## src/rtl/fetch_unit.sv

```systemverilog
// fetch_unit: sequential instruction fetch into a 2-entry in-order buffer.
// The PC walks forward by one word per fetch, stalls when the buffer is full,
// and is redirected (with a full buffer flush) on a branch/jump request.
module fetch_unit #(
    parameter logic [7:0]  RESET_PC  = 8'h00,
    parameter int unsigned BUF_DEPTH = 2
) (
    input  logic        clk,
    input  logic        rst_n,
    input  logic        fetch_en,
    output logic [7:0]  imem_addr,
    input  logic [31:0] imem_rdata,
    input  logic        redirect_valid,
    input  logic [7:0]  redirect_target,
    output logic        out_valid,
    input  logic        out_ready,
    output logic [31:0] out_instr,
    output logic [7:0]  out_pc
);

    localparam logic [7:0] RESET_PC_ALIGNED = RESET_PC & 8'hFC;

    typedef enum logic {
        IDLE,
        RUN
    } state_e;

    state_e      state_q, state_d;
    logic [7:0]  pc_q, pc_d;
    logic [1:0]  count_q, count_d;
    logic [31:0] instr_q [BUF_DEPTH];
    logic [31:0] instr_d [BUF_DEPTH];
    logic [7:0]  epc_q   [BUF_DEPTH];
    logic [7:0]  epc_d   [BUF_DEPTH];

    logic       pop;
    logic       fetch;
    logic [1:0] wr_idx;

    assign imem_addr = pc_q;
    assign out_valid = (count_q != 2'd0);
    assign out_instr = out_valid ? instr_q[0] : '0;
    assign out_pc    = out_valid ? epc_q[0]   : '0;

    assign pop   = out_valid & out_ready;
    assign fetch = (state_q == RUN) & ~redirect_valid & ((count_q < 2'd2) | pop);

    // Entry 0 is always the head; a pop shifts entry 1 down, so a push lands
    // at the slot just past the surviving entries (count minus pop).
    assign wr_idx = count_q - {1'b0, pop};

    // Next-state computation for PC, buffer occupancy and buffer contents
    always_comb begin
        state_d = fetch_en ? RUN : IDLE;
        pc_d    = pc_q;
        count_d = count_q;
        instr_d = instr_q;
        epc_d   = epc_q;
        if (redirect_valid) begin
            pc_d    = redirect_target & 8'hFC;
            count_d = 2'd0;
        end else begin
            if (pop) begin
                instr_d[0] = instr_q[1];
                epc_d[0]   = epc_q[1];
            end
            if (fetch) begin
                instr_d[wr_idx[0]] = imem_rdata;
                epc_d[wr_idx[0]]   = pc_q;
                pc_d               = pc_q + 8'd4;
            end
            count_d = count_q + {1'b0, fetch} - {1'b0, pop};
        end
    end

    // FSM and datapath registers, asynchronously cleared on reset
    always_ff @(posedge clk or negedge rst_n) begin
        if (!rst_n) begin
            state_q <= IDLE;
            pc_q    <= RESET_PC_ALIGNED;
            count_q <= 2'd0;
            instr_q <= '{default: '0};
            epc_q   <= '{default: '0};
        end else begin
            state_q <= state_d;
            pc_q    <= pc_d;
            count_q <= count_d;
            instr_q <= instr_d;
            epc_q   <= epc_d;
        end
    end

endmodule

```

## config.mk

```make
export PLATFORM = ihp-sg13g2
export DESIGN_NAME = fetch_unit
export DESIGN_NICKNAME = d
export VERILOG_FILES = /design/src/rtl/fetch_unit.sv
export SDC_FILE = /design/constraint.sdc
export NUM_CORES = 1
export LEC_CHECK = 0
export ABC_AREA = 0
export BUFFER_PORTS_ARGS = -buffer_cell sg13g2_buf_2
export CORE_UTILIZATION = 49
export DETAILED_ROUTE_END_ITERATION = 8
export PLACE_DENSITY = 0.78
export SLEW_MARGIN = 20
export SYNTH_ARGS = -nofsm -noshare
export SYNTH_HDL_FRONTEND = slang
export SYNTH_SLANG_ARGS = --single-unit
```

## constraint.sdc

```tcl
create_clock -name clk -period 1 [get_ports clk]
set_input_delay 0.25 -clock clk [delete_from_list [all_inputs] [get_ports clk]]
set_output_delay 0.25 -clock clk [all_outputs]
set_load 0.02 [all_outputs]
```

; ---- After elaboration in Yosys (flattened, before gate mapping)
; Cells that the tools add are included.
[op_classes]
bitwise_logic = 6
n_reduce_logical = 4
add_sub_neg = 4
order_cmp = 3
muxes = 18
[op_table]
columns = op, n
row1 = 32-bit two-way mux, 4
row2 = 64-bit bitwise mux, 1
row3 = 64-bit two-way mux, 1
row4 = 8-bit two-way mux, 6
row5 = 32-bit demux with 1-bit select, 1
row6 = 16-bit bitwise mux, 1
row7 = 16-bit two-way mux, 1
row8 = 8-bit by 3-bit adder with 8-bit output (second input constant), 1
row9 = 8-bit demux with 1-bit select, 1
row10 = 2-bit nonzero test, 2
row11 = 1-bit AND, 3
row12 = 2-bit by 1-bit adder with 2-bit output, 1
row13 = 2-bit >= comparator (second input constant), 1
row14 = 2-bit by 1-bit < comparator with 1-bit output (second input constant), 1
row15 = 2-bit < comparator (second input constant), 1
row16 = 2-bit two-way mux, 1
row17 = 1-bit inverter with 2-bit output, 1
row18 = 2-bit AND reduction, 1
row19 = 2-bit by 1-bit subtractor with 2-bit output, 1
row20 = 1-bit logical AND, 1
row21 = 1-bit two-way mux, 1
row22 = 1-bit inverter, 1
row23 = 1-bit OR, 1
row24 = 1-bit subtractor, 1
[word_totals]
reg_bits = 91
output_inout_bits = 49

; ---- Logic depth before layout (Yosys ltp)
; Gate-level depths: netlist of the first run.
[logic_depth]
word_depth = 10
depth_mapped = 7

; ---- Worst setup path after synthesis of the first run
; Ideal clock, no wire load.
[synth_path]
kind = reg-to-output
from = register count_q[1]
to = output port out_pc[1]
stages_incl_launch_ff = 6
t_arrival_ps = 793
required_ps = 750
path_slack_ps = -43
path_cell_list = dfrbpq_1 > buf_4 > nor2_2 > buf_1 > nor2b_1 > buf_1
[synth_via]
elab_chain_cells = 2
[synth_rtl]
columns = element, line_no
row1 = from (decl), 30  ; logic [1:0] count_q, count_d;
row2 = from (signal assigned), 87  ; count_q <= count_d;
row3 = 2-bit nonzero test, 41  ; assign out_valid = (count_q != 2'd0);
row4 = 8-bit two-way mux, 43  ; assign out_pc = out_valid ? epc_q[0] : '0;
row5 = to (decl), 18  ; output logic [7:0] out_pc
; Every way passes these cells.

; ---- Final worst setup path of the first run
[layout_path]
from = register count_q[0]
to = output port out_instr[6]
[layout_via]
elab_chain_cells = 2
[layout_rtl]
columns = element, line_no
row1 = 2-bit nonzero test, 41
row2 = 32-bit two-way mux, 42  ; assign out_instr = out_valid ? instr_q[0] : '0;
row3 = to (decl), 17  ; output logic [31:0] out_instr,
; Every way passes these cells.

==> results of run 1 <==
-- cells in the final DEF, fill, tap and decap left out --
cell type	n
a21oi_1	3
a21oi_2	2
a221oi_1	39
a22oi_1	4
and2_1	1
and4_1	1
buf_1	35
buf_16	8
buf_2	78
buf_4	4
buf_8	74
dfrbpq_1	82
dfrbpq_2	4
dlygate4sd3_1	1
inv_1	88
mux2_1	40
nand2_1	6
nand2_2	1
nand2b_1	3
nand2b_2	1
nand3_1	3
nand3b_1	1
nand4_1	1
nor2_1	59
nor2_2	25
nor2b_1	8
nor2b_2	2
nor3_1	4
o21ai_1	6
tielo	2
xnor2_1	1
-- power groups by stage --
stage | clock [mW] | combinational (mW) | sequential, mW
after floorplan | 0 | 0.861 | 5.94
after global placement | 0 | 1.39 | 5.96
after detailed placement | 0 | 1.44 | 6.00
after CTS | 2.17 | 1.80 | 5.95
after global routing | 2.33 | 2.10 | 6.02
final | 2.15 | 1.95 | 5.97
-- cell type report --
class / count / share of cell area, %
Sequential cell: 86 / 40.9
Multi-Input combinational cell: 211 / 23.9
Clock buffer: 17 / 3.80
Tie cell: 2 / 0.141
Clock inverter: 10 / 0.527
Timing Repair Buffer: 183 / 26.7
Inverter: 78 / 4.11
-- cell families after synthesis --
group,count (synthesis)
muxes,40
and+or+nand+nor,116
xor gates and xnor gates,1
DFF,86
other,1
AOI/OAI and AO/OA,54
buffers and inverters,104
-- sequential cells by signal (all words and copies together), names as in the netlist --
| signal | flops |
|---|---|
| epc_q | 13 |
| count_q | 2 |
| instr_q | 64 |
| imem_addr | 6 |
| state_q | 1 |
-- worst register-to-register path, stage delays in order (launching register included) --
cell and delay [ns]:
dfrbpq_2 0.19, buf_1 0.08, buf_8 0.08, nor2b_1 0.08, o21ai_1 0.17, buf_4 0.19
buf_8 0.10, nor2_1 0.03, a221oi_1 0.10
-- through the flow --
stage	std cells	hold WS [ns]	util [%]	TNS [ns]
global placement	539	0.264	61.0	-6.29
CTS	577	0.0812	69.5	-14.02
global route	587	0.0721	72.8	-23.13
finish	587	0.0936	72.8	-16.81
floorplan	403	0.254	-	-0.632
detailed placement	539	0.274	61.0	-7.80
-- layer usage --
layer | vias to the layer above | GRT usage, % | part of all wire (%)
Metal2 | 1516 | 21.6 | 55
Metal4 | 0 | 0.205 | 2.9
Metal5 | - | 0 | 0
Metal1 | 1753 | - | -
Metal3 | 98 | 13.0 | 42
-- final timing paths --
check	slack [ns]	end	depth (start not counted)	startpoint
min in group asynchronous	0.25	epc_q[7]	2	rst_n
hold reg to reg	0.28	epc_q[9]	1	epc_q[9]
hold / removal	0.09	instr_q[34]	3	imem_rdata[2]
max in group asynchronous	0.51	instr_q[45]	3	rst_n
setup / recovery	-0.24	out_instr[6]	5	count_q[0]
setup reg to reg	-0.18	instr_q[56]	8	count_q[1]
-- timing repair --
item                                   in CTS  in global routing
pin swaps                                  39                  8
resized for setup                          78                 42
hold buffers                                1                  0
setup buffers                              10                 10
setup endpoints to repair                  77                127
endpoints found under the hold margin       1                  0
==> reports/summary.txt, run 1 <==
YS warnings: 1
root buffer cell: buf_4
top cell family by delay on the critical path: buffers and inverters
antenna-violating nets left: 0
total wire length: 15.7 mm
post-synthesis mux area share: 10.0%
relative slew slack: 92.4%
LEAKAGE: 349 nW
worst vdd ir: 26.4 mV
Area after DPL: 8650 µm²
global-route wire length before repair: 23.3 mm
power per cell area: 975 nW/µm²
Setup crit end kind: output port
clock skew: 0.00367 ns
switching power: 2.02 mW
ys flop type: dfrbpq_1
fmax: 806 MHz
# clock sinks: 86
pin count of the biggest net entering global routing: 17
initial antenna violation count: 0
n_diodes: 0
Area Overhead vs Synth: 42.6%
largest family of logic cells by synthesized area: simple AND/OR/NAND/NOR gates
Layout Cell Area excl Fill: 10,300 µm²
critical path launch point type: flop
Tap Cells: 0
GRT Util Overall: 8.46%
post-synthesis xor/xnor area fraction: 0.200%
grt ovf: 0
status: complete, but fails checks
Mapped Area: 7240 µm²
largest area contributor in the netlist: dfrbpq_1
vias in the first global route: 3,461
share of the synthesized area in the top cell type: 58.2%
most frequent cell after synthesis: dfrbpq_1
vias per cell: 5.74
Combinational Power Share: 19.4%
clock share of power: 21.4%
CP Cell Sequence: nor2_2 > buf_8 > buf_1 > nor2_2 > buf_8
Iteration-0 DRC Markers: 199
sw frac: 20.0%
dpl ws: -0.153 ns
post-synthesis simple-gate area fraction: 12.5%
DP Wirelength: 10.9 mm
sequential cell area: 4220 µm²
number of distinct library cells after synthesis: 23
Metal3 WL: 6.56 mm
CP max FO: 6
max-fanout violation count: 1
post-synthesis sequential area ratio: 58.2%
Worst path slowest cell: dfrbpq_2
cells after synthesis: 402
routed length on Metal2: 8.67 mm
RePlAce Congestion: 0.527
failing checks: max-fanout violations, negative setup slack
Post-synth top cells: dfrbpq_1, nor2_1, inv_1
# rows: 31
die height: 157 µm
Max Buffers Root-to-Sink: 2
CTS tree: done
CP max stage delay: 0.19 ns
average cell area after synthesis: 18.0 µm²
Initial Utilization: 51.1%
Slew Limit Fails: 0
drt first pass iters: 4
Ports: 94
count of buffer and inverter cells on the critical path: 3
chip width: 157 µm
Die Area: 24,500 µm²
Total Power: 10.1 mW
fillers: 573
Least-Margin Pin Slew: 0.192 ns
final-report setup violation count: 118
post-synthesis compound-gate area fraction: 9.80%
Skew-Pair Late Insertion Delay: 0.33 ns
drt wl/cell: 26.7 µm
Core ar.: 14,200 µm²
port bufs: 89
Hold Path Class: in2reg
share of layout cells above drive strength 1: 33.9%
area of the multi-input gates: 2470 µm²
#FFs+latches synth: 86
Crit Path Class: reg2out
min cycle time layout: 1.24 ns
Reg clk slew, reported paths: 0.04 ns
final worst slack: -0.241 ns
Vias: 3,367
top cells by area, synth: dfrbpq_1, mux2_1, nor2_1
level count of the clock H-tree: 4
max cap viols: 0
Tcrit/Tclk final: 124%
Metal4 Routed Length: 462 µm
RSZ-0062 raised after global routing: true
Worst EP required: 0.75 ns
Final #Nets: 624
CTS Buf Count: 17
Seq pwr share: 59.3%
final hold vios: 0
WP data arrival: 0.99 ns
Int Power: 8.05 mW
Post-route DRC: 0
Note: power is estimated with default switching activity, not from simulation.
==> run 2, diff against run 1 <==
SKIP_CTS_REPAIR_TIMING = 1   (was unset)
==> reports/summary.txt, run 2 (synthesized netlist as in run 1, its figures left out) <==
# clock sinks: 86 (unchanged)
Ports: 94 (unchanged)
final-report setup violation count: 115 (-2.5%)
Worst EP required: 0.75 ns (about the same)
final hold vios: 0 (unchanged)
dpl ws: -0.153 ns (unchanged)
critical path launch point type: flop
final hold slack: 0.0970 ns (+0.00337 ns)
drt wl/cell: 25.8 µm (-3.7%)
Reg with most FFs: instr_q
Tap Cells: 0 (unchanged)
vias per cell: 5.69 (-0.74%)
most frequent cells in the layout: inv_1, buf_2, dfrbpq_1, nor2_1, buf_8
LEAKAGE: 356 nW (+1.9%)
Reg clk slew, reported paths: 0.04 ns (about the same)
CTS tree: done
Die Area: 24,500 µm² (unchanged)
GRT Util Overall: 7.85% (-0.62 points)
Initial Utilization: 51.1% (unchanged)
Least-Margin Pin Slew: 0.187 ns (-0.00492 ns)
most common cell after layout, fill and taps aside: inv_1
switching power: 1.97 mW (-2.4%)
# rows: 31 (unchanged)
Core ar.: 14,200 µm² (unchanged)
level count of the clock H-tree: 4 (unchanged)
Combinational Power Share: 18.7% (-0.7 points)
Int Power: 7.99 mW (-0.71%)
CP max FO: 7 (+1)
clock skew: 0.00347 ns (-0.000201 ns)
Final #Nets: 618 (-0.96%)
worst vdd ir: 27.7 mV (+5.0%)
failing checks: max-fanout violations, negative setup slack
Seq pwr share: 59.9% (+0.6 points)
pin count of the biggest net entering global routing: 17 (unchanged)
Skew-Pair Late Insertion Delay: 0.33 ns (about the same)
Hold Path Class: in2reg
min cycle time layout: 1.25 ns (+0.0120 ns)
Iteration-0 DRC Markers: 155 (-22%)
final core occ: 71.1% (-1.8 points)
Crit Path Class: reg2out
Vias: 3,308 (-1.8%)
Metal4 Routed Length: 392 µm (-15%)
relative slew slack: 92.6% (+0.20 points)
initial antenna violation count: 0 (unchanged)
WP data arrival: 1.00 ns (about the same)
fmax: 798 MHz (-0.96%)
n_diodes: 0 (unchanged)
DP Wirelength: 10.9 mm (unchanged)
RePlAce Congestion: 0.527 (unchanged)
Area after DPL: 8650 µm² (unchanged)
max FFs per register: 64 (unchanged)
RSZ-0062 raised after global routing: true
root buffer cell: buf_4
CTS Buf Count: 17 (unchanged)
die height: 157 µm (unchanged)
total wire length: 15.0 mm (-4.7%)
Layout Cell Area excl Fill: 10,100 µm² (-2.4%)
global-route wire length before repair: 21.8 mm (-6.2%)
Post-route DRC: 0 (unchanged)
Metal3 WL: 6.31 mm (-3.8%)
Setup crit end kind: output port
max-fanout violation count: 1 (unchanged)
vias in the first global route: 3,382 (-2.3%)
worst hold stages: 3 (unchanged)
chip width: 157 µm (unchanged)
Tcrit/Tclk final: 125% (+1.2 points)
sw frac: 19.8% (-0.27 points)
final worst slack: -0.253 ns (-0.0120 ns)
worst r2r path cells: 7 (-1)
antenna-violating nets left: 0 (unchanged)
share of layout cells above drive strength 1: 32.9% (-1.0 points)
max cap viols: 0 (unchanged)
grt ovf: 0 (unchanged)
port bufs: 89 (unchanged)
Area Overhead vs Synth: 39.1%
Max Buffers Root-to-Sink: 2 (unchanged)
power per cell area: 989 nW/µm² (+1.4%)
clock share of power: 21.5% (about the same)
drt first pass iters: 4 (unchanged)
routed length on Metal2: 8.26 mm (-4.7%)
status: complete, but fails checks
Slew Limit Fails: 0 (unchanged)
[run 2: cell types whose count changed in the layout (fill, tap and decap cells not counted), moves of 4 or more]
cell and change:
buf_8 -11, nor2_2 -4, nor2_1 +4, buf_2 +5
[run 2: through the flow]
stage / setup TNS (ns) / std cells / power (mW)
floorplan: -0.632 / 403 / 6.80
global placement: -6.29 / 539 / 7.35
detailed placement: -7.80 / 539 / 7.44
CTS: -15.39 / 566 / 9.59
global route: -21.28 / 581 / 10.4
finish: -14.26 / 581 / 9.96
[run 2: final cells by class]
type                    count  area (µm²)
flip-flops and latches     86        4220
fillers                   606        4100
repair buffers            177        2510
multi-input cells         211        2460
inverters                  78         426
clock buffers              17         392
clock inverters            10        54.4
tie cells                   2        14.5
[run 2: power groups by stage]
stage               Sequential (mW)  Clock (mW)  Combinational [mW]
global placement               5.96           0                1.39
floorplan                      5.94           0               0.861
global route                   6.01        2.32                2.02
detailed placement             6.00           0                1.44
CTS                            5.95        2.17                1.46
finish                         5.96        2.14                1.86
[run 2: routing by layer]
layer,vias up,global-route usage [%],part of all wire (%)
Metal1,1748,-,-
Metal2,1488,19.2,55
Metal3,72,12.7,42
Metal4,0,0.131,2.6
Metal5,-,0,0
[run 2: final timing paths]
| path | start | endpoint | slack [ns] |
|---|---|---|---|
| max | count_q[1] | out_instr[15] | -0.25 |
| min | imem_rdata[2] | instr_q[34] | 0.1 |
| max reg2reg | count_q[1] | instr_q[56] | -0.11 |
| min reg2reg | epc_q[9] | epc_q[9] | 0.28 |
| max in group asynchronous | rst_n | instr_q[41] | 0.51 |
| min in group asynchronous | rst_n | epc_q[7] | 0.25 |
[run 2: worst max-delay path: stages (launching register included)]
cell and delay (ns):
dfrbpq_2 0.20, nor2_2 0.12, buf_8 0.13, buf_8 0.08
nor2_1 0.03, buf_2 0.10
==> run 3, diff against run 2 <==
CORE_ASPECT_RATIO = 1.4   (was unset)
==> reports/summary.txt, run 3 (synthesized netlist as in run 1, its figures left out) <==
Skew-Pair Late Insertion Delay: 0.30 ns (-0.03 ns)
CTS tree: done
RSZ-0062 raised after global routing: true
DP Wirelength: 11.7 mm (+7.1%)
Slew Limit Fails: 0 (unchanged)
count of buffer and inverter cells on the critical path: 3 (unchanged)
chip width: 138 µm (-12%)
Initial Utilization: 50.6% (-0.45 points)
Die Area: 24,600 µm² (+0.49%)
pin count of the biggest net entering global routing: 17 (unchanged)
Post-route DRC: 0 (unchanged)
most common cell after layout, fill and taps aside: inv_1
drt wl/cell: 28.8 µm (+12%)
LEAKAGE: 344 nW (-3.4%)
Seq pwr share: 52.0% (-7.9 points)
Core ar.: 14,300 µm² (+0.88%)
worst r2r src: count_q[0]
# clock sinks: 86 (unchanged)
Final #Nets: 625 (+1.1%)
Worst path slowest cell: dfrbpq_2
drt first pass iters: 4 (unchanged)
Vias: 3,585 (+8.4%)
RePlAce Congestion: 0.502 (-4.7%)
crit path launch: count_q[1]
GRT Util Overall: 8.60% (+0.75 points)
root buffer cell: buf_8
final worst slack: -0.217 ns (+0.0360 ns)
status: complete, but fails checks
antenna-violating nets left: 0 (unchanged)
routed length on Metal2: 10.3 mm (+25%)
Critical Path End: out_instr[30]
switching power: 2.28 mW (+16%)
die height: 179 µm (+14%)
min cycle time layout: 1.22 ns (-0.0360 ns)
vias per cell: 6.10 (+7.1%)
sequential cell area: 4220 µm² (about the same)
max FFs per register: 64 (unchanged)
level count of the clock H-tree: 4 (unchanged)
worst r2r path cells: 8 (+1)
Int Power: 9.26 mW (+16%)
# rows: 37 (+19%)
CP Depth: 5 (unchanged)
Ports: 94 (unchanged)
CP max stage delay: 0.20 ns (about the same)
worst vdd ir: 11.6 mV (-58%)
global-route wire length before repair: 23.3 mm (+7.0%)
clock skew: 0.00607 ns (+0.00259 ns)
fillers: 515 (-15%)
Reg-to-Reg End: instr_q[60]
Setup crit end kind: output port
Combinational Power Share: 17.4% (-1.3 points)
final hold vios: 0 (unchanged)
vias in the first global route: 3,431 (+1.4%)
most frequent CP cell: buf_2
CP max FO: 8 (+1)
WP data arrival: 0.97 ns (-0.03 ns)
critical path launch point type: flop
max-fanout violation count: 1 (unchanged)
Hold Path Class: in2reg
Area Overhead vs Synth: 50.2%
final setup TNS: -16.50 ns (-2.24 ns)
top cell family by delay on the critical path: buffers and inverters
Max Buffers Root-to-Sink: 2 (unchanged)
area of the multi-input gates: 2540 µm² (+3.2%)
failing checks: max-fanout violations, negative setup slack
Least-Margin Pin Slew: 0.173 ns (-0.0135 ns)
R2R Setup Slk: -0.19 ns (-0.08 ns)
CP Cell Sequence: nor2_2 > buf_8 > buf_2 > nor2_1 > buf_2
Reg with most FFs: instr_q
Metal3 WL: 6.00 mm (-5.0%)
Worst EP required: 0.75 ns (about the same)
clock share of power: 30.6% (+9.1 points)
Tcrit/Tclk final: 122% (-3.6 points)
Tap Cells: 0 (unchanged)
most frequent cells in the layout: inv_1, dfrbpq_1, buf_2, buf_8, nor2_1
max cap viols: 0 (unchanged)
grt ovf: 0 (unchanged)
Iteration-0 DRC Markers: 249 (+61%)
CTS Buf Count: 17 (unchanged)
Metal4 Routed Length: 609 µm (+55%)
total wire length: 16.9 mm (+13%)
final core occ: 76.1% (+5.0 points)
relative slew slack: 93.1% (+0.54 points)
port bufs: 89 (unchanged)
final-report setup violation count: 118 (+2.6%)
Total Power: 11.5 mW (+16%)
sw frac: 19.8% (+0.025 points)
fmax: 822 MHz (+3.0%)
share of layout cells above drive strength 1: 36.4% (+3.5 points)
Reg clk slew, reported paths: 0.03 ns (about the same)
initial antenna violation count: 0 (unchanged)
n_diodes: 0 (unchanged)
Crit Path Class: reg2out
power per cell area: 1060 nW/µm² (+7.4%)
[run 3: layout make-up]
type	instances	share of cell area [%]
inverter	78	3.90
sequential	86	38.8
clock buffer	17	6.89
timing repair buffer	184	26.5
clock inverter	10	0.500
tie	2	0.133
multi-input combinational	211	23.3
[run 3: worst min-delay path by stage]
stage	start	to	slack, ns	cells past startpoint
floorplan	epc_q[9]	epc_q[9]	0.25	1
global placement	epc_q[9]	epc_q[9]	0.26	1
detailed placement	epc_q[9]	epc_q[9]	0.27	1
CTS	fetch_en	state_q	0.02	1
global route	fetch_en	state_q	0.02	1
finish	fetch_en	state_q	0.04	1
[run 3: power groups by stage]
stage / Combinational (mW) / Clock (mW) / Sequential [mW]
detailed placement: 1.48 / 0 / 5.99
floorplan: 0.861 / 0 / 5.94
global placement: 1.42 / 0 / 5.96
global route: 2.16 / 3.69 / 6.06
finish: 2.00 / 3.54 / 6.01
CTS: 1.49 / 3.54 / 5.96
[run 3: metrics by stage]
step	hold slack [ns]	setup slack [ns]	std cells	area, µm²
6_report	0.0412	-0.217	588	10900
5_1_grt	0.0155	-0.269	588	10900
2_1_floorplan	0.254	-0.0324	403	7260
4_1_cts	0.0239	-0.413	576	9580
3_3_place_gp	0.263	-0.120	547	8760
3_5_place_dp	0.266	-0.142	549	8770
[run 3: per-layer routing]
metal / vias up / track usage [%] / part of all wire, %
Metal5: - / 0 / 0
Metal1: 1759 / - / -
Metal3: 113 / 11.2 / 35
Metal2: 1713 / 25.2 / 61
Metal4: 0 / 0 / 3.6
